--- config.mk ---
export PLATFORM = asap7
export DESIGN_NAME = calc_param_flat
export DESIGN_NICKNAME = d
export VERILOG_FILES = /design/src/rtl/calc_pkg.sv /design/src/rtl/calc_param_if.sv /design/src/rtl/calc_digit_printer.sv /design/src/rtl/calc_param.sv /design/src/flat_wrapper.sv
export SDC_FILE = /design/constraint.sdc
export NUM_CORES = 1
export LEC_CHECK = 0
export ABC_CLOCK_PERIOD_IN_PS = 4160
export BUFFER_PORTS_ARGS = -buffer_cell BUFx2_ASAP7_75t_R
export CAP_MARGIN = 30
export CORE_MARGIN = 3
export CORE_UTILIZATION = 60
export CORNER = TC
export CTS_BUF_LIST = BUFx16f_ASAP7_75t_R
export CTS_CLUSTER_DIAMETER = 20
export DETAILED_ROUTE_END_ITERATION = 12
export GPL_ROUTABILITY_DRIVEN = 0
export PLACE_DENSITY_LB_ADDON = 0.1
export REMOVE_ABC_BUFFERS = 1
export SYNTH_ARGS = -nofsm -noshare
export SYNTH_HDL_FRONTEND = slang
export SYNTH_SLANG_ARGS = --single-unit
--- constraint.sdc ---
# times in ps, capacitances in fF
create_clock -name clock -period 4160 [get_ports clock]
set_input_delay 832 -clock clock [delete_from_list [all_inputs] [get_ports clock]]
set_output_delay 832 -clock clock [all_outputs]
set_load 3 [all_outputs]
--- src/rtl/calc_pkg.sv ---
// calc_pkg: state, key-code and status encodings shared by the keypad calculator
package calc_pkg;
  typedef enum logic [2:0] {WAIT_A, WAIT_B, CALC, PRINT, ERROR} state_t;
  localparam logic [3:0] K_ADD = 4'd10, K_SUB = 4'd11, K_MUL = 4'd12;
  localparam logic [3:0] K_CLR = 4'd13, K_EQ = 4'd14, K_BS = 4'd15;
  localparam logic [1:0] S_ERROR = 2'b00, S_BUSY = 2'b01, S_READY = 2'b10, S_PRINT = 2'b11;
endpackage

--- src/rtl/calc_param_if.sv ---
// calc_param_if: key handshake and serial display bus of the calculator
interface calc_param_if #(parameter int NDIGITS = 8);
  localparam int PW = (NDIGITS > 1) ? $clog2(NDIGITS) : 1;
  logic [3:0] cmd;
  logic cmd_valid;
  logic cmd_ready;
  logic [1:0] status;
  logic [3:0] data;
  logic [PW-1:0] pos;
  logic data_valid;
  logic neg;
  logic [2:0] state;
  modport slave (input cmd, cmd_valid, output cmd_ready, status, data, pos, data_valid, neg, state);
  modport master (output cmd, cmd_valid, input cmd_ready, status, data, pos, data_valid, neg, state);
endinterface

--- src/rtl/calc_digit_printer.sv ---
// calc_digit_printer: serialises a loaded value LSD-first as NDIGITS BCD digits
module calc_digit_printer #(
  parameter int NDIGITS = 8,
  parameter int WIDTH = 27,
  localparam int PW = (NDIGITS > 1) ? $clog2(NDIGITS) : 1
) (
  input  logic clock,
  input  logic reset,
  input  logic load,
  input  logic [WIDTH-1:0] value,
  output logic [3:0] data,
  output logic [PW-1:0] pos,
  output logic data_valid,
  output logic done
);
  logic [WIDTH-1:0] val_q, val_d;
  logic [PW-1:0] pos_q, pos_d;
  logic act_q, act_d;
  assign done = act_q && pos_q == PW'(NDIGITS - 1);
  assign data = act_q ? 4'(val_q % WIDTH'(10)) : 4'd0;
  assign pos = pos_q;
  assign data_valid = act_q;
  always_comb begin
    val_d = load ? value : val_q / WIDTH'(10);
    pos_d = (load || done) ? '0 : act_q ? pos_q + 1'b1 : pos_q;
    act_d = load || (act_q && !done);
  end
  always_ff @(posedge clock) begin
    if (reset) begin
      val_q <= '0;
      pos_q <= '0;
      act_q <= 1'b0;
    end else begin
      val_q <= val_d;
      pos_q <= pos_d;
      act_q <= act_d;
    end
  end
endmodule

--- src/rtl/calc_param.sv ---
// calc_param: NDIGITS-digit decimal keypad calculator with add/sub/multiply and serial display
module calc_param import calc_pkg::*; #(
  parameter int NDIGITS = 8,
  parameter int WIDTH = 27
) (
  input logic clock,
  input logic reset,
  calc_param_if.slave bus
);
  localparam int CW = $clog2(NDIGITS + 1);
  localparam int MW = $clog2(WIDTH);
  localparam logic [63:0] MAXVAL64 = 64'(10) ** NDIGITS - 64'd1;
  localparam logic [WIDTH-1:0] MAXVAL = WIDTH'(MAXVAL64);
  if ((64'd1 << WIDTH) <= MAXVAL64) begin : g_width_chk
    $error("calc_param: WIDTH cannot hold 10**NDIGITS-1");
  end
  state_t state_q, state_d, ret_q, ret_d;
  logic [WIDTH-1:0] acc_q, acc_d, rega_q, rega_d, b, res;
  logic [CW-1:0] cnt_q, cnt_d;
  logic [MW-1:0] mcnt_q, mcnt_d;
  logic [3:0] op_q, op_d;
  logic neg_q, neg_d, res_q, res_d;
  logic [2*WIDTH-1:0] prod_q, prod_d, prod_n;
  logic [WIDTH:0] sum, msum;
  logic take, is_digit, is_op, is_sub, is_mul, sub_neg, ovf, calc_done, pr_load, pr_done;
  assign take = bus.cmd_valid && bus.cmd_ready;
  assign is_digit = bus.cmd <= 4'd9;
  assign is_op = bus.cmd inside {K_ADD, K_SUB, K_MUL};
  assign is_sub = op_q == K_SUB;
  assign is_mul = op_q == K_MUL;
  // low half of prod_q holds regB until the shift-add multiplier consumes it
  assign b = prod_q[WIDTH-1:0];
  assign sum = {1'b0, rega_q} + {1'b0, b};
  assign msum = {1'b0, prod_q[2*WIDTH-1:WIDTH]} + (prod_q[0] ? {1'b0, rega_q} : '0);
  assign prod_n = {msum, prod_q[WIDTH-1:1]};
  assign sub_neg = rega_q < b;
  assign res = is_mul ? prod_n[WIDTH-1:0] : is_sub ? (sub_neg ? b - rega_q : rega_q - b) : sum[WIDTH-1:0];
  assign ovf = is_mul ? prod_n > {{WIDTH{1'b0}}, MAXVAL} : !is_sub && sum > {1'b0, MAXVAL};
  assign calc_done = !is_mul || mcnt_q == MW'(WIDTH - 1);
  assign pr_load = state_d == PRINT && state_q != PRINT;
  always_comb begin
    state_d = state_q;
    ret_d = ret_q;
    acc_d = acc_q;
    cnt_d = cnt_q;
    neg_d = neg_q;
    res_d = res_q;
    rega_d = rega_q;
    prod_d = prod_q;
    op_d = op_q;
    mcnt_d = mcnt_q;
    case (state_q)
      WAIT_A, WAIT_B: if (take) begin
        if (is_digit) begin
          if (res_q || cnt_q < CW'(NDIGITS)) begin
            acc_d = (res_q ? '0 : acc_q) * WIDTH'(10) + WIDTH'(bus.cmd);
            cnt_d = (res_q ? '0 : cnt_q) + 1'b1;
            neg_d = res_q ? 1'b0 : neg_q;
            res_d = 1'b0;
            state_d = PRINT;
            ret_d = state_q;
          end
        end else if (bus.cmd == K_BS) begin
          acc_d = acc_q / WIDTH'(10);
          cnt_d = cnt_q == '0 ? '0 : cnt_q - 1'b1;
          state_d = PRINT;
          ret_d = state_q;
        end else if (bus.cmd == K_CLR) begin
          acc_d = '0;
          cnt_d = '0;
          neg_d = 1'b0;
          state_d = PRINT;
          ret_d = state_q;
        end else if (is_op && state_q == WAIT_A) begin
          rega_d = acc_q;
          op_d = bus.cmd;
          acc_d = '0;
          cnt_d = '0;
          res_d = 1'b0;
          neg_d = 1'b0;
          state_d = WAIT_B;
        end else if (is_op && cnt_q == '0) begin
          op_d = bus.cmd;
        end else if (bus.cmd == K_EQ && state_q == WAIT_B) begin
          prod_d = {{WIDTH{1'b0}}, acc_q};
          mcnt_d = '0;
          state_d = CALC;
        end
      end
      CALC: if (!calc_done) begin
        prod_d = prod_n;
        mcnt_d = mcnt_q + 1'b1;
      end else if (ovf) begin
        state_d = ERROR;
      end else begin
        acc_d = res;
        cnt_d = CW'(NDIGITS);
        res_d = 1'b1;
        neg_d = is_sub && sub_neg;
        state_d = PRINT;
        ret_d = WAIT_A;
      end
      PRINT: state_d = pr_done ? ret_q : PRINT;
      ERROR: if (take && bus.cmd == K_CLR) begin
        acc_d = '0;
        cnt_d = '0;
        neg_d = 1'b0;
        res_d = 1'b0;
        rega_d = '0;
        prod_d = '0;
        op_d = '0;
        mcnt_d = '0;
        ret_d = WAIT_A;
        state_d = WAIT_A;
      end
      default: state_d = WAIT_A;
    endcase
  end
  always_comb begin
    bus.status = state_q == ERROR ? S_ERROR : state_q == CALC ? S_BUSY : state_q == PRINT ? S_PRINT : S_READY;
    bus.cmd_ready = state_q inside {WAIT_A, WAIT_B, ERROR};
    bus.neg = neg_q;
    bus.state = state_q;
  end
  always_ff @(posedge clock) begin
    if (reset) begin
      state_q <= WAIT_A;
      ret_q <= WAIT_A;
      acc_q <= '0;
      cnt_q <= '0;
      neg_q <= 1'b0;
      res_q <= 1'b0;
      rega_q <= '0;
      prod_q <= '0;
      op_q <= '0;
      mcnt_q <= '0;
    end else begin
      state_q <= state_d;
      ret_q <= ret_d;
      acc_q <= acc_d;
      cnt_q <= cnt_d;
      neg_q <= neg_d;
      res_q <= res_d;
      rega_q <= rega_d;
      prod_q <= prod_d;
      op_q <= op_d;
      mcnt_q <= mcnt_d;
    end
  end
  calc_digit_printer #(.NDIGITS(NDIGITS), .WIDTH(WIDTH)) u_printer (
    .clock(clock),
    .reset(reset),
    .load(pr_load),
    .value(acc_d),
    .data(bus.data),
    .pos(bus.pos),
    .data_valid(bus.data_valid),
    .done(pr_done)
  );
endmodule

--- src/flat_wrapper.sv ---
// flat-port wrapper written by rule: the top's interface ports become plain ports
module calc_param_flat import calc_pkg::*;
#(
  parameter int NDIGITS = 8,
  parameter int WIDTH = 27
)
  (clock, reset, bus_cmd, bus_cmd_valid, bus_cmd_ready, bus_status, bus_data, bus_pos, bus_data_valid, bus_neg, bus_state);
  calc_param_if #(.NDIGITS(NDIGITS)) bus_i ();
  input logic clock;
  input logic reset;
  input wire logic [$bits(bus_i.cmd)-1:0] bus_cmd;
  input wire logic [$bits(bus_i.cmd_valid)-1:0] bus_cmd_valid;
  output wire logic [$bits(bus_i.cmd_ready)-1:0] bus_cmd_ready;
  output wire logic [$bits(bus_i.status)-1:0] bus_status;
  output wire logic [$bits(bus_i.data)-1:0] bus_data;
  output wire logic [$bits(bus_i.pos)-1:0] bus_pos;
  output wire logic [$bits(bus_i.data_valid)-1:0] bus_data_valid;
  output wire logic [$bits(bus_i.neg)-1:0] bus_neg;
  output wire logic [$bits(bus_i.state)-1:0] bus_state;
  assign bus_i.cmd = bus_cmd;
  assign bus_i.cmd_valid = bus_cmd_valid;
  assign bus_cmd_ready = bus_i.cmd_ready;
  assign bus_status = bus_i.status;
  assign bus_data = bus_i.data;
  assign bus_pos = bus_i.pos;
  assign bus_data_valid = bus_i.data_valid;
  assign bus_neg = bus_i.neg;
  assign bus_state = bus_i.state;
  calc_param #(.NDIGITS(NDIGITS), .WIDTH(WIDTH)) u_core (.clock(clock), .reset(reset), .bus(bus_i));
endmodule
# Word-level counts from Yosys, hierarchy flattened
# Index checks and enable logic that the tools add are counted.
[classes] mux=108 n_eq_ne=37 order_cmp=5 div_mod_pow=3 multipliers=1 reduce_logical=32 add_sub_neg=9
[ops] op="2-to-1 mux 27 bit" n=21
[ops] op="2-to-1 mux 54 bit" n=9
[ops] op="case mux 54 bit (3 select lines)" n=1
[ops] op="case mux 27 bit (3 select lines)" n=1
[ops] op="2-to-1 mux 4 bit" n=18
[ops] op="2-to-1 mux 3 bit" n=20
[ops] op="divider 27 x 4 -> 27 bit, second input constant" n=2
[ops] op="> comparator 54 x 27 -> 1 bit, second input constant" n=1
[ops] op="case mux 27 bit (2 select lines)" n=1
[ops] op="subtractor 27 bit" n=2
[ops] op="2-to-1 mux 5 bit" n=9
[ops] op="equality test 4 bit, second input constant" n=8
[ops] op="adder 27 x 27 -> 28 bit" n=1
[ops] op="adder 27 x 28 -> 28 bit" n=1
[ops] op="> comparator 28 x 27 -> 1 bit, second input constant" n=1
[ops] op="AND reduction 7 bit" n=4
[ops] op="adder 27 x 4 -> 27 bit" n=1
[ops] op="less-than comparator 27 bit" n=1
[ops] op="modulo 27 x 4 -> 27 bit, second input constant" n=1
[ops] op="multiplier 27 x 3 -> 26 bit, second input constant" n=1
[ops] op="2-to-1 mux 1 bit" n=19
[ops] op="AND reduction 9 bit" n=2
[ops] op="case mux 5 bit (3 select lines)" n=1
[ops] op="!= test 2 bit, second input constant" n=7
[ops] op="other kinds (31)" n=62
[word_totals] register_bits=160 output_inout_bits=15 inputBits=7

# Depth between registers and ports, before layout
# Gate-level depths: netlist of the first run.
[logic_depth] ltp_word=14 depth_mapped=53

# By module
# From an unflattened synthesis of the first run, not the netlist that was laid out.
[unflattened] cells_unflattened=3215 area_unflattened_um2=362.123
[by_module_without_submodules] module="calc_param" n_inst=1 area_each_um2=284.718 seq_area_each_um2=37.616 cells_each=2538
[by_module_without_submodules] module="calc_digit_printer" n_inst=1 area_each_um2=77.405 seq_area_each_um2=9.040 cells_each=677

# Worst setup path after synthesis of the first run
# No wires, ideal clock.
[synth_timing] path_type="reg2out" startpoint="register u_core.u_printer.val_q[26]" endpoint="output bus_data[1]" path_slack_ps=2240.0 stages_incl_launch_ff=33 arrival_ps=1088.0 required_time_ps=3328.0 cell_sequence="DFFHQNx1 > BUFx2 > INVx1 > AND3x1 > OR3x1 > AO21x1 > BUFx2 > AO221x1 > AND5x1 > OA21x2 > NOR2x1 > XOR2x2 > OA31x2 > OA222x2 > OA21x2 > XNOR2x2 > AND5x1 > OR4x1 > OA21x2 > OR3x1 > AO22x1 > OA31x2 > OA222x2 > AO221x1 > OR3x1 > AOI21x1 > BUFx2 > AND3x1 > AOI211x1 > OA22x2 > OA31x2 > AO21x1 > AOI21x1"
[synth_via] elab_chain_cells=2
[synth_rtl] item="start, declared" line_no="calc_digit_printer.sv:16" source="logic [WIDTH-1:0] val_q, val_d;"
[synth_rtl] item="start signal, assigned" line_no="calc_digit_printer.sv:34" source="val_q <= val_d;"
[synth_rtl] item="modulo 27 x 4 -> 27 bit" line_no="calc_digit_printer.sv:20" source="assign data = act_q ? 4'(val_q % WIDTH'(10)) : 4'd0;"
[synth_rtl] item="2-to-1 mux 4 bit" line_no="calc_digit_printer.sv:20"
[synth_rtl] item="end, declared" line_no="flat_wrapper.sv:15" source="output wire logic [$bits(bus_i.data)-1:0] bus_data;"
# Every way passes these cells.

# Worst setup path after layout of the first run
# Ends and elaborated chain as after synthesis.

==> flow_summary_export.csv, run 1 <==
group,metric,value,unit
timing,rsz0062_at_grt,"no",
worst_setup_path,crit_arrival,1335,ps
logic_synthesis,synth_seq_cells,160,
global_routing,grt_pass1_wl,13.6,mm
clocking,post-cts-setup-buffer-count,0,
logic_synthesis,yosysWarnings,1,
timing,hold_viol,0,
timing,setup_viol,0,
logic_synthesis,synthArstFlopShare,0,%
logic_synthesis,synth_area_leader_cell,"DFFHQNx1",
worst_setup_path,crit_type,"reg2out",
power_and_ir_drop,finalPower,770,uW
flow_run,max_cap_violations,0,
clocking,cts_hold_buf,0,
die,core_area,575,um2
global_routing,grt_pass1_vias,25171,
route,wl_m4,1.07,mm
route,dr.pass1.iters,4,
power_and_ir_drop,power_leakage,0.338,uW
timing,finClkSkew,12.9,ps
logic_synthesis,yosysSeqAreaShare,13.3,%
die,row_count,88,
clocking,insertion_delay,71,ps
worst_setup_path,crit_path_max_fanout,19,
route,routed-wl-m3,4.48,mm
clocking,tritoncts,"done",
route,via_per_inst,9.62,
timing,fin_setup_tns,0,ps
timing,slew_headroom,13.2,%
worst_setup_path,crit_buf_inv,2,
clocking,numClockSinks,160,
placement,place_inst,3032,
timing,drv_slew,0,
route,vias,29467,
worst_setup_path,cpPeakStageDelay,107,ps
clocking,cts_buffers,17,
route,routed_wl,8.97,mm
placement,dp_hpwl,6.60,mm
cells_and_area,layout-drive-gt1-share,40.2,%
worst_setup_path,critPathSlowestCell,"DFFHQNx1",
cells_and_area,fin_area,349,um2
route,drt-m2-wl,3.19,mm
worst_setup_path,crit_required,3328,ps
placement,pre_cts_ws,2081,ps
timing,period_share,52.1,%
die,die_x,30.2,um
timing,fmax,461,MHz
route,drtIter0Drc,962,
logic_synthesis,synth_top_area_share,13.3,%
cells_and_area,fin_cells,3064,
route,ant_nets,0,
die,initial_core_util,61.2,%
worst_setup_path,path_delay_family,"compound AO/OA/AOI/OAI gates",
placement,port_buffers,21,
clocking,clk_path_buf_depth,2,
global_routing,grt_max_degree,64,
logic_synthesis,synthTopCellsByArea,"DFFHQNx1 13%, AO21x1 7.1%, XNOR2x2 6.6%",
clocking,htreeDepth,4,
route,drc_errors,0,
logic_synthesis,syn_area,352,um2
logic_synthesis,synth.most_common_cell,"AO21x1",
global_routing,grt_usage,11.2,%
power_and_ir_drop,power.density,2210,nW/um2
clocking,ctsResizeCount,0,
run_status,status,"completed",
logic_synthesis,ys_top_cells_by_count,"284 x AO21x1, 243 x BUFx2, 219 x AND2x2, 196 x OA21x2, 183 x INVx1",
logic_synthesis,avgSynthCellArea,0.114,um2
timing,fin_crit,2167,ps
placement,place_area,341,um2
logic_synthesis,ys_types,50,
power_and_ir_drop,peakVddDrop,1.27,mV
die,dieHeight,30.2,um
global_routing,grt-ovfl-total,0,
cells_and_area,antenna_cells,0,
clocking,path_clk_slew,13,ps
timing,tightest_slew,278,ps
worst_hold_path,worst_hold_path_type,"reg2reg",
logic_synthesis,synthCells,3076,
worst_setup_path,start_kind,"register",
worst_setup_path,cp-end-kind,"output port",
cells_and_area,nets,2896,
cells_and_area,area_delta_synth_final,-0.944,%
logic_synthesis,synthFlopType,"DFFHQNx1",
die,io_pins,22,
clocking,cts_root_buf,"BUFx16f",
timing,setup_slack,1993,ps
route,avgRoutedWirePerCell,2.93,um
die,dieArea,913,um2
layer usage:
layer / up-vias / track usage, %
M1: 10793 / -
M3: 2162 / 23.2
M6: 0 / 0
M4: 155 / 2.44
M2: 16355 / 25.8
M5: 2 / 2.21
M7: - / 0
layout make-up:
cell class / instances / area [um2]
fillers: 3152 / 226
repair buffers: 40 / 3.28
multi-input cells: 2469 / 277
clock buffers: 21 / 6.74
flip-flops and latches: 160 / 46.7
clock inverters: 11 / 1.22
inverters: 187 / 8.25
well taps: 176 / 5.13
stage by stage:
stage,hold WS [ps],util (%)
floorplan,51.3,-
global placement,53.3,59.3
detailed placement,53.1,59.3
CTS,53.7,60.7
global route,55.7,60.7
finish,53.2,60.7
kinds of logic (layout without fill, tap and decap cells):
group                    Yosys count  after routing  share of synthesized area (%)
AO/OA/AOI/OAI                   1087           1087                           37.5
AND/OR/NAND/NOR                 1077           1077                           27.9
buffers and inverters            447            259                           7.94
XOR/XNOR                         200            200                           9.13
flip-flops                       160            160                           13.3
adder cells (fa/ha/maj)          105            105                           4.20
placed cells by master, fill, tap and decap left out, drive strengths merged, types with 32 or more instances in the layout:
master  count
BUF        61
XOR2       52
XNOR2     148
NAND2     161
AO21      286
OR2       112
NOR2      140
OA211     147
AO221      48
AND3      135
INV       197
OR4        49
AOI21      74
AND4       40
AND2      221
OR3       156
MAJ        91
AO32       32
DFFHQN    160
OA21      196
AOI211     59
OAI21      59
flip-flops by register name, indices dropped and copies added, names as in the netlist:
| name | cells |
|---|---|
| u_core.acc_q | 27 |
| u_core.bus.neg | 1 |
| u_core.bus.state | 3 |
| u_core.cnt_q | 4 |
| u_core.mcnt_q | 5 |
| u_core.op_q | 4 |
| u_core.prod_q | 54 |
| u_core.rega_q | 27 |
| u_core.res_q | 1 |
| u_core.ret_q | 3 |
| u_core.u_printer.data_valid | 1 |
| u_core.u_printer.pos | 3 |
| u_core.u_printer.val_q | 27 |
final timing paths:
check,endpoint,cells after the start,slack [ps],startpoint
worst max register to register,u_core.u_printer.val_q[12],46,2599,u_core.prod_q[0]
worst max-delay path,bus_data[1],31,1993,u_core.u_printer.val_q[26]
worst min-delay path,u_core.ret_q[2],1,53,u_core.ret_q[2]
worst min register to register,u_core.ret_q[2],1,53,u_core.ret_q[2]
where the power goes:
part           internal (uW)  leakage, uW  switching [uW]
registers               57.5       0.0355            18.7
logic                    295        0.291             341
clock network           35.8       0.0120            22.8
(Power assumes the default switching activity.)
==> inputs of run 2 (changes only) <==
--- a/config.mk
+++ b/config.mk
@@ -5,7 +5,8 @@
 export SDC_FILE = /design/constraint.sdc
 export NUM_CORES = 1
 export LEC_CHECK = 0
-export ABC_CLOCK_PERIOD_IN_PS = 4160
+export ABC_AREA = 1
+export ABC_CLOCK_PERIOD_IN_PS = 2160
 export BUFFER_PORTS_ARGS = -buffer_cell BUFx2_ASAP7_75t_R
 export CAP_MARGIN = 30
 export CORE_MARGIN = 3
==> constraint.sdc (replaced) <==
# times in ps, capacitances in fF
create_clock -name clock -period 2160 [get_ports clock]
set_input_delay 432 -clock clock [delete_from_list [all_inputs] [get_ports clock]]
set_output_delay 432 -clock clock [all_outputs]
set_load 3 [all_outputs]
==> flow_summary_export.csv, run 2 <==
group,metric,value,unit
run_status,status,"finished, violations left",
run_status,violations,"negative setup slack",
worst_setup_path,reg2reg_depth,65,
worst_setup_path,cpPeakStageDelay,64,ps
timing,setup_slack,-60.7,ps
clocking,tritoncts,"done",
worst_hold_path,worst_hold_path_type,"reg2reg",
cells_and_area,area_delta_synth_final,4.86,%
placement,port_buffers,21,
logic_synthesis,synthTopCellsByArea,"DFFHQNx1 15%, AO21x1 9.7%, NOR2x1 8.5%",
cells_and_area,fillers,2833,
global_routing,m3_usage,22.5,%
timing,slew_headroom,27.7,%
worst_setup_path,rr_endpoint,"u_core.u_printer.val_q[1]",
logic_synthesis,ys_types,47,
timing,period_share,103,%
cells_and_area,top_register,"u_core.prod_q",
worst_setup_path,crit_type,"reg2out",
timing,finClkSkew,11.9,ps
logic_synthesis,avgSynthCellArea,0.107,um2
die,dieHeight,28.9,um
die,dieArea,838,um2
logic_synthesis,synth_seq_cells,160,
global_routing,grt_usage,10.6,%
global_routing,grt_pass1_vias,23151,
die,initial_core_util,60.9,%
placement,place_inst,3052,
cells_and_area,antenna_cells,0,
logic_synthesis,ys_top_cells_by_count,"442 x INVx1, 352 x AO21x1, 308 x NOR2x1, 202 x NAND2x1, 191 x AND2x2",
worst_setup_path,setup.worst_path.start,"u_core.u_printer.val_q[24]",
route,dr.pass1.iters,5,
route,ant_nets,0,
logic_synthesis,synthArstFlopShare,0,%
clocking,insertion_delay,69,ps
timing,fmax,450,MHz
route,via_per_inst,8.14,
worst_setup_path,cp-end-kind,"output port",
global_routing,grt_util_m4,1.96,%
global_routing,grtUsagem2,24.1,%
logic_synthesis,synthCells,2964,
flow_run,max_cap_violations,0,
placement,pre_cts_ws,-54.7,ps
worst_setup_path,crit_buf_inv,15,
logic_synthesis,yosysWarnings,1,
logic_synthesis,synth_area_leader_cell,"DFFHQNx1",
worst_setup_path,crit_path_max_fanout,6,
clocking,cts_root_buf,"BUFx16f",
global_routing,grt_pass1_wl,11.6,mm
worst_setup_path,path_delay_family,"compound AO/OA/AOI/OAI gates",
worst_hold_path,whs_endpoint,"u_core.ret_q[2]",
route,avgRoutedWirePerCell,2.37,um
route,drc_errors,0,
timing,drv_slew,0,
cells_and_area,fin_cells,3173,
clocking,cts_buffers,17,
route,routed_wl,7.53,mm
timing,rsz0062_at_grt,"yes",
worst_setup_path,crit_arrival,1789,ps
logic_synthesis,synth.most_common_cell,"INVx1",
worst_setup_path,reg2reg_from,"u_core.acc_q[23]",
clocking,path_clk_slew,12,ps
die,row_count,84,
worst_hold_path,min-delay-start,"u_core.ret_q[2]",
worst_setup_path,ff2ff_setup_slack,211,ps
global_routing,grt-ovfl-total,0,
logic_synthesis,synthFlopType,"DFFHQNx1",
timing,tightest_slew,231,ps
timing,setup_viol,3,
timing,fin_crit,2221,ps
worst_setup_path,critPathSlowestCell,"DFFHQNx1",
cells_and_area,largest_reg_flops,54,
route,drtIter0Drc,445,
worst_setup_path,start_kind,"register",
worst_setup_path,crit_required,1728,ps
logic_synthesis,yosysSeqAreaShare,14.8,%
logic_synthesis,synth_top_area_share,14.8,%
cells_and_area,layout_common_cells,"434 x INVx1, 351 x AO21x1, 305 x NOR2x1",
die,io_pins,22,
timing,hold_viol,0,
clocking,cts_hold_buf,0,
clocking,numClockSinks,160,
clocking,clk_path_buf_depth,2,
cells_and_area,layout_commonest_cell,"INVx1",
cells_and_area,layout-drive-gt1-share,27.1,%
global_routing,grt_max_degree,60,
logic_synthesis,syn_area,316,um2
worst_setup_path,cp_common_cell,"AOI21x1",
cells_and_area,fin_area,331,um2
cells_and_area,nets,3014,
placement,dp_hpwl,5.71,mm
die,die_x,28.9,um
route,vias,25828,
clocking,htreeDepth,4,
global_routing,busiest_layer,"M2",
worst_hold_path,whs_path_depth,2,
die,core_area,519,um2
placement,place_area,315,um2
[run 2: changes by cell type in the layout (fill, tap and decap cells not counted), sizes merged, moves of 58 or more]
cell / before / now
INV: 197 / 478
NOR2: 140 / 315
XNOR2: 148 / 19
OR3: 156 / 34
OR2: 112 / 5
BUF: 61 / 164
MAJ: 91 / 5
XOR2: 52 / 138
OAI21: 59 / 140
OA211: 147 / 71
AOI21: 74 / 146
AO21: 286 / 353
OA21: 196 / 135
NAND2: 161 / 219
[run 2: logic make-up after synthesis]
| group | Yosys count | share of synthesized area [%] |
|---|---|---|
| flops | 160 | 14.8 |
| simple gates | 982 | 29.6 |
| xor+xnor | 157 | 7.99 |
| buf+inv | 601 | 9.86 |
| fa+ha+maj | 19 | 1.11 |
| compound gates | 1045 | 36.7 |
[run 2: per-layer routing]
layer	wire length (um)	vias to the layer above	share of wire (%)
M1	-	10015	-
M2	2730	14061	36
M3	3840	1595	51
M4	796	151	11
M5	151	6	2.0
M6	6	0	0.080
M7	0	-	0
[run 2: worst max-delay path by stage]
stage,cells past startpoint,end
after floorplan,73,bus_data[1]
after global placement,75,bus_data[1]
after detailed placement,75,bus_data[1]
after CTS,72,bus_data[1]
after global routing,80,bus_data[1]
final,78,bus_data[1]
[run 2: metrics by stage]
stage	utilization, %	hold slack, ps	TNS [ps]
after floorplan	-	58.9	0
after global placement	60.7	60.6	-4.51
after detailed placement	60.7	60.8	-132
after CTS	63.2	61.2	-160
after global routing	63.8	64.3	-393
final	63.8	61.5	-173
[run 2: worst reg2reg max path: cells and delay by family, from the launching register on]
family	cells	stage delay [ps]
AO/OA/AOI/OAI	38	1016
AND/OR/NAND/NOR	17	403
XOR/XNOR	8	341
buffers and inverters	2	90
flip-flops	1	75
[run 2: what timing repair did]
item / 4_1_cts / 5_1_grt
cloned: 0 / 0
setup endpoints to repair: 3 / 3
setup buffers: 61 / 29
pin swaps: 76 / 79
endpoints found under the hold margin: 0 / 0
resized for setup: 17 / 11
[run 2: layout make-up]
| class | instances | area [um2] | area share [%] |
|---|---|---|---|
| multi-input combinational | 2203 | 239 | 72.1 |
| sequential | 160 | 46.7 | 14.1 |
| inverter | 465 | 20.9 | 6.31 |
| timing repair buffer | 146 | 13.2 | 3.99 |
| clock buffer | 18 | 5.77 | 1.74 |
| tap | 168 | 4.90 | 1.48 |
| clock inverter | 13 | 0.875 | 0.264 |
Power of run 2 is left out: the tool's default activity adds up to more than one toggle a clock period on the data nets, which glitch-free logic cannot reach.
==> inputs of run 3 (changes only) <==
--- a/config.mk
+++ b/config.mk
@@ -18,6 +18,7 @@
 export GPL_ROUTABILITY_DRIVEN = 0
 export PLACE_DENSITY_LB_ADDON = 0.1
 export REMOVE_ABC_BUFFERS = 1
+export SETUP_SLACK_MARGIN = 40.0
 export SYNTH_ARGS = -nofsm -noshare
 export SYNTH_HDL_FRONTEND = slang
 export SYNTH_SLANG_ARGS = --single-unit
==> constraint.sdc (replaced) <==
# times in ps, capacitances in fF
create_clock -name clock -period 2160 [get_ports clock]
set_input_delay 432 -clock clock [delete_from_list [all_inputs] [get_ports clock]]
set_output_delay 432 -clock clock [all_outputs]
set_load 1 [all_outputs]
==> flow_summary_export.csv, run 3 (synthesis results as in run 2) <==
group,metric,value,unit
worst_setup_path,crit_arrival,1772,ps
run_status,violations,"negative setup slack",
route,dr.pass1.iters,4,
route,routed_wl,7.49,mm
route,via_per_inst,8.15,
timing,slew_headroom,21.5,%
placement,pre_cts_ws,-72.5,ps
timing,drv_slew,0,
worst_setup_path,cpPeakStageDelay,66,ps
cells_and_area,nets,3000,
die,dieArea,838,um2
worst_setup_path,cp-end-kind,"output port",
timing,setup_slack,-43.6,ps
global_routing,grt_usage,10.5,%
flow_run,max_cap_violations,0,
worst_setup_path,start_kind,"register",
route,avgRoutedWirePerCell,2.37,um
worst_setup_path,crit_type,"reg2out",
cells_and_area,antenna_cells,0,
worst_setup_path,crit_path_max_fanout,6,
timing,finClkSkew,8.36,ps
timing,rsz0062_at_grt,"yes",
timing,fin_crit,2204,ps
worst_setup_path,cp_common_cell,"AOI21x1",
die,initial_core_util,60.9,%
clocking,cts_buffers,17,
die,dieHeight,28.9,um
clocking,htreeDepth,4,
die,die_x,28.9,um
cells_and_area,largest_reg_flops,54,
cells_and_area,top_register,"u_core.prod_q",
clocking,numClockSinks,160,
global_routing,grt_max_degree,66,
clocking,cts_root_buf,"BUFx16f",
clocking,insertion_delay,68,ps
worst_setup_path,setup.worst_path.start,"u_core.u_printer.val_q[26]",
timing,tightest_slew,251,ps
cells_and_area,layout-drive-gt1-share,26.6,%
route,ant_nets,0,
worst_setup_path,critPathSlowestCell,"DFFHQNx1",
worst_hold_path,whs_path_depth,2,
placement,place_inst,3046,
cells_and_area,area_delta_synth_final,4.73,%
timing,period_share,102,%
die,row_count,84,
cells_and_area,layout_commonest_cell,"INVx1",
route,drtIter0Drc,459,
die,io_pins,22,
timing,fmax,454,MHz
clocking,clk_path_buf_depth,2,
route,drc_errors,0,
global_routing,grt_pass1_vias,23169,
cells_and_area,fin_cells,3159,
worst_hold_path,min-delay-start,"u_core.ret_q[2]",
clocking,path_clk_slew,13,ps
worst_setup_path,reg2reg_from,"u_core.acc_q[23]",
cells_and_area,layout_common_cells,"434 x INVx1, 352 x AO21x1, 304 x NOR2x1",
route,vias,25754,
die,core_area,519,um2
worst_setup_path,reg2reg_depth,67,
timing,setup_viol,3,
global_routing,grt_pass1_wl,11.6,mm
placement,dp_hpwl,5.67,mm
clocking,tritoncts,"done",
worst_setup_path,crit_required,1728,ps
worst_hold_path,worst_hold_path_type,"reg2reg",
run_status,status,"finished, violations left",
timing,hold_viol,0,
global_routing,grt-ovfl-total,0,
placement,port_buffers,21,
run 3: changes by cell type in the layout (fill, tap and decap cells not counted), sizes merged:
cell | previous run | this run
BUF | 164 | 155
INV | 478 | 473
run 3: final timing paths:
| check | to | slack (ps) |
|---|---|---|
| worst max register to register | u_core.u_printer.val_q[1] | 211 |
| worst min-delay path | u_core.ret_q[2] | 61 |
| worst max-delay path | bus_data[1] | -44 |
| worst min register to register | u_core.ret_q[2] | 61 |
run 3: repair_timing:
action | 4_1_cts | 5_1_grt
setup buffers | 58 | 24
cloned | 0 | 0
endpoints found under the setup margin | 3 | 3
pin swaps | 74 | 70
resized for setup | 11 | 9
hold buffers | 0 | 0
run 3: stage by stage:
step	hold slack [ps]	TNS [ps]	cell area, um2	util [%]
after global routing	63.5	-369	331	63.7
after detailed placement	60.5	-182	315	60.6
after floorplan	58.9	0	306	-
final	60.8	-122	331	63.7
after global placement	60.6	-19.5	315	60.6
after CTS	60.8	-146	328	63.2
run 3: routing by layer:
layer	GRT usage [%]	part of all wire (%)	wire length [um]
M5	1.78	1.7	128
M4	2.50	11	835
M3	22.4	51	3810
M7	0	0	0
M2	23.6	36	2720
M6	0	0.013	1
run 3: final cells by class:
| class | count | area [um2] |
|---|---|---|
| clock buffers | 23 | 7.38 |
| flip-flops and latches | 160 | 46.7 |
| fillers | 2904 | 188 |
| well taps | 168 | 4.90 |
| inverters | 465 | 20.9 |
| clock inverters | 8 | 0.656 |
| multi-input cells | 2203 | 239 |
| repair buffers | 132 | 11.8 |
run 3: worst max-delay path: cells and delay by family (launching register included):
| family | cells | cell delay [ps] |
|---|---|---|
| AOI/OAI and AO/OA | 31 | 651 |
| xor gates and xnor gates | 4 | 147 |
| and+or+nand+nor | 22 | 438 |
| buffers and inverters | 21 | 389 |
| DFF | 1 | 66 |
Power of run 3 is left out for the same reason.
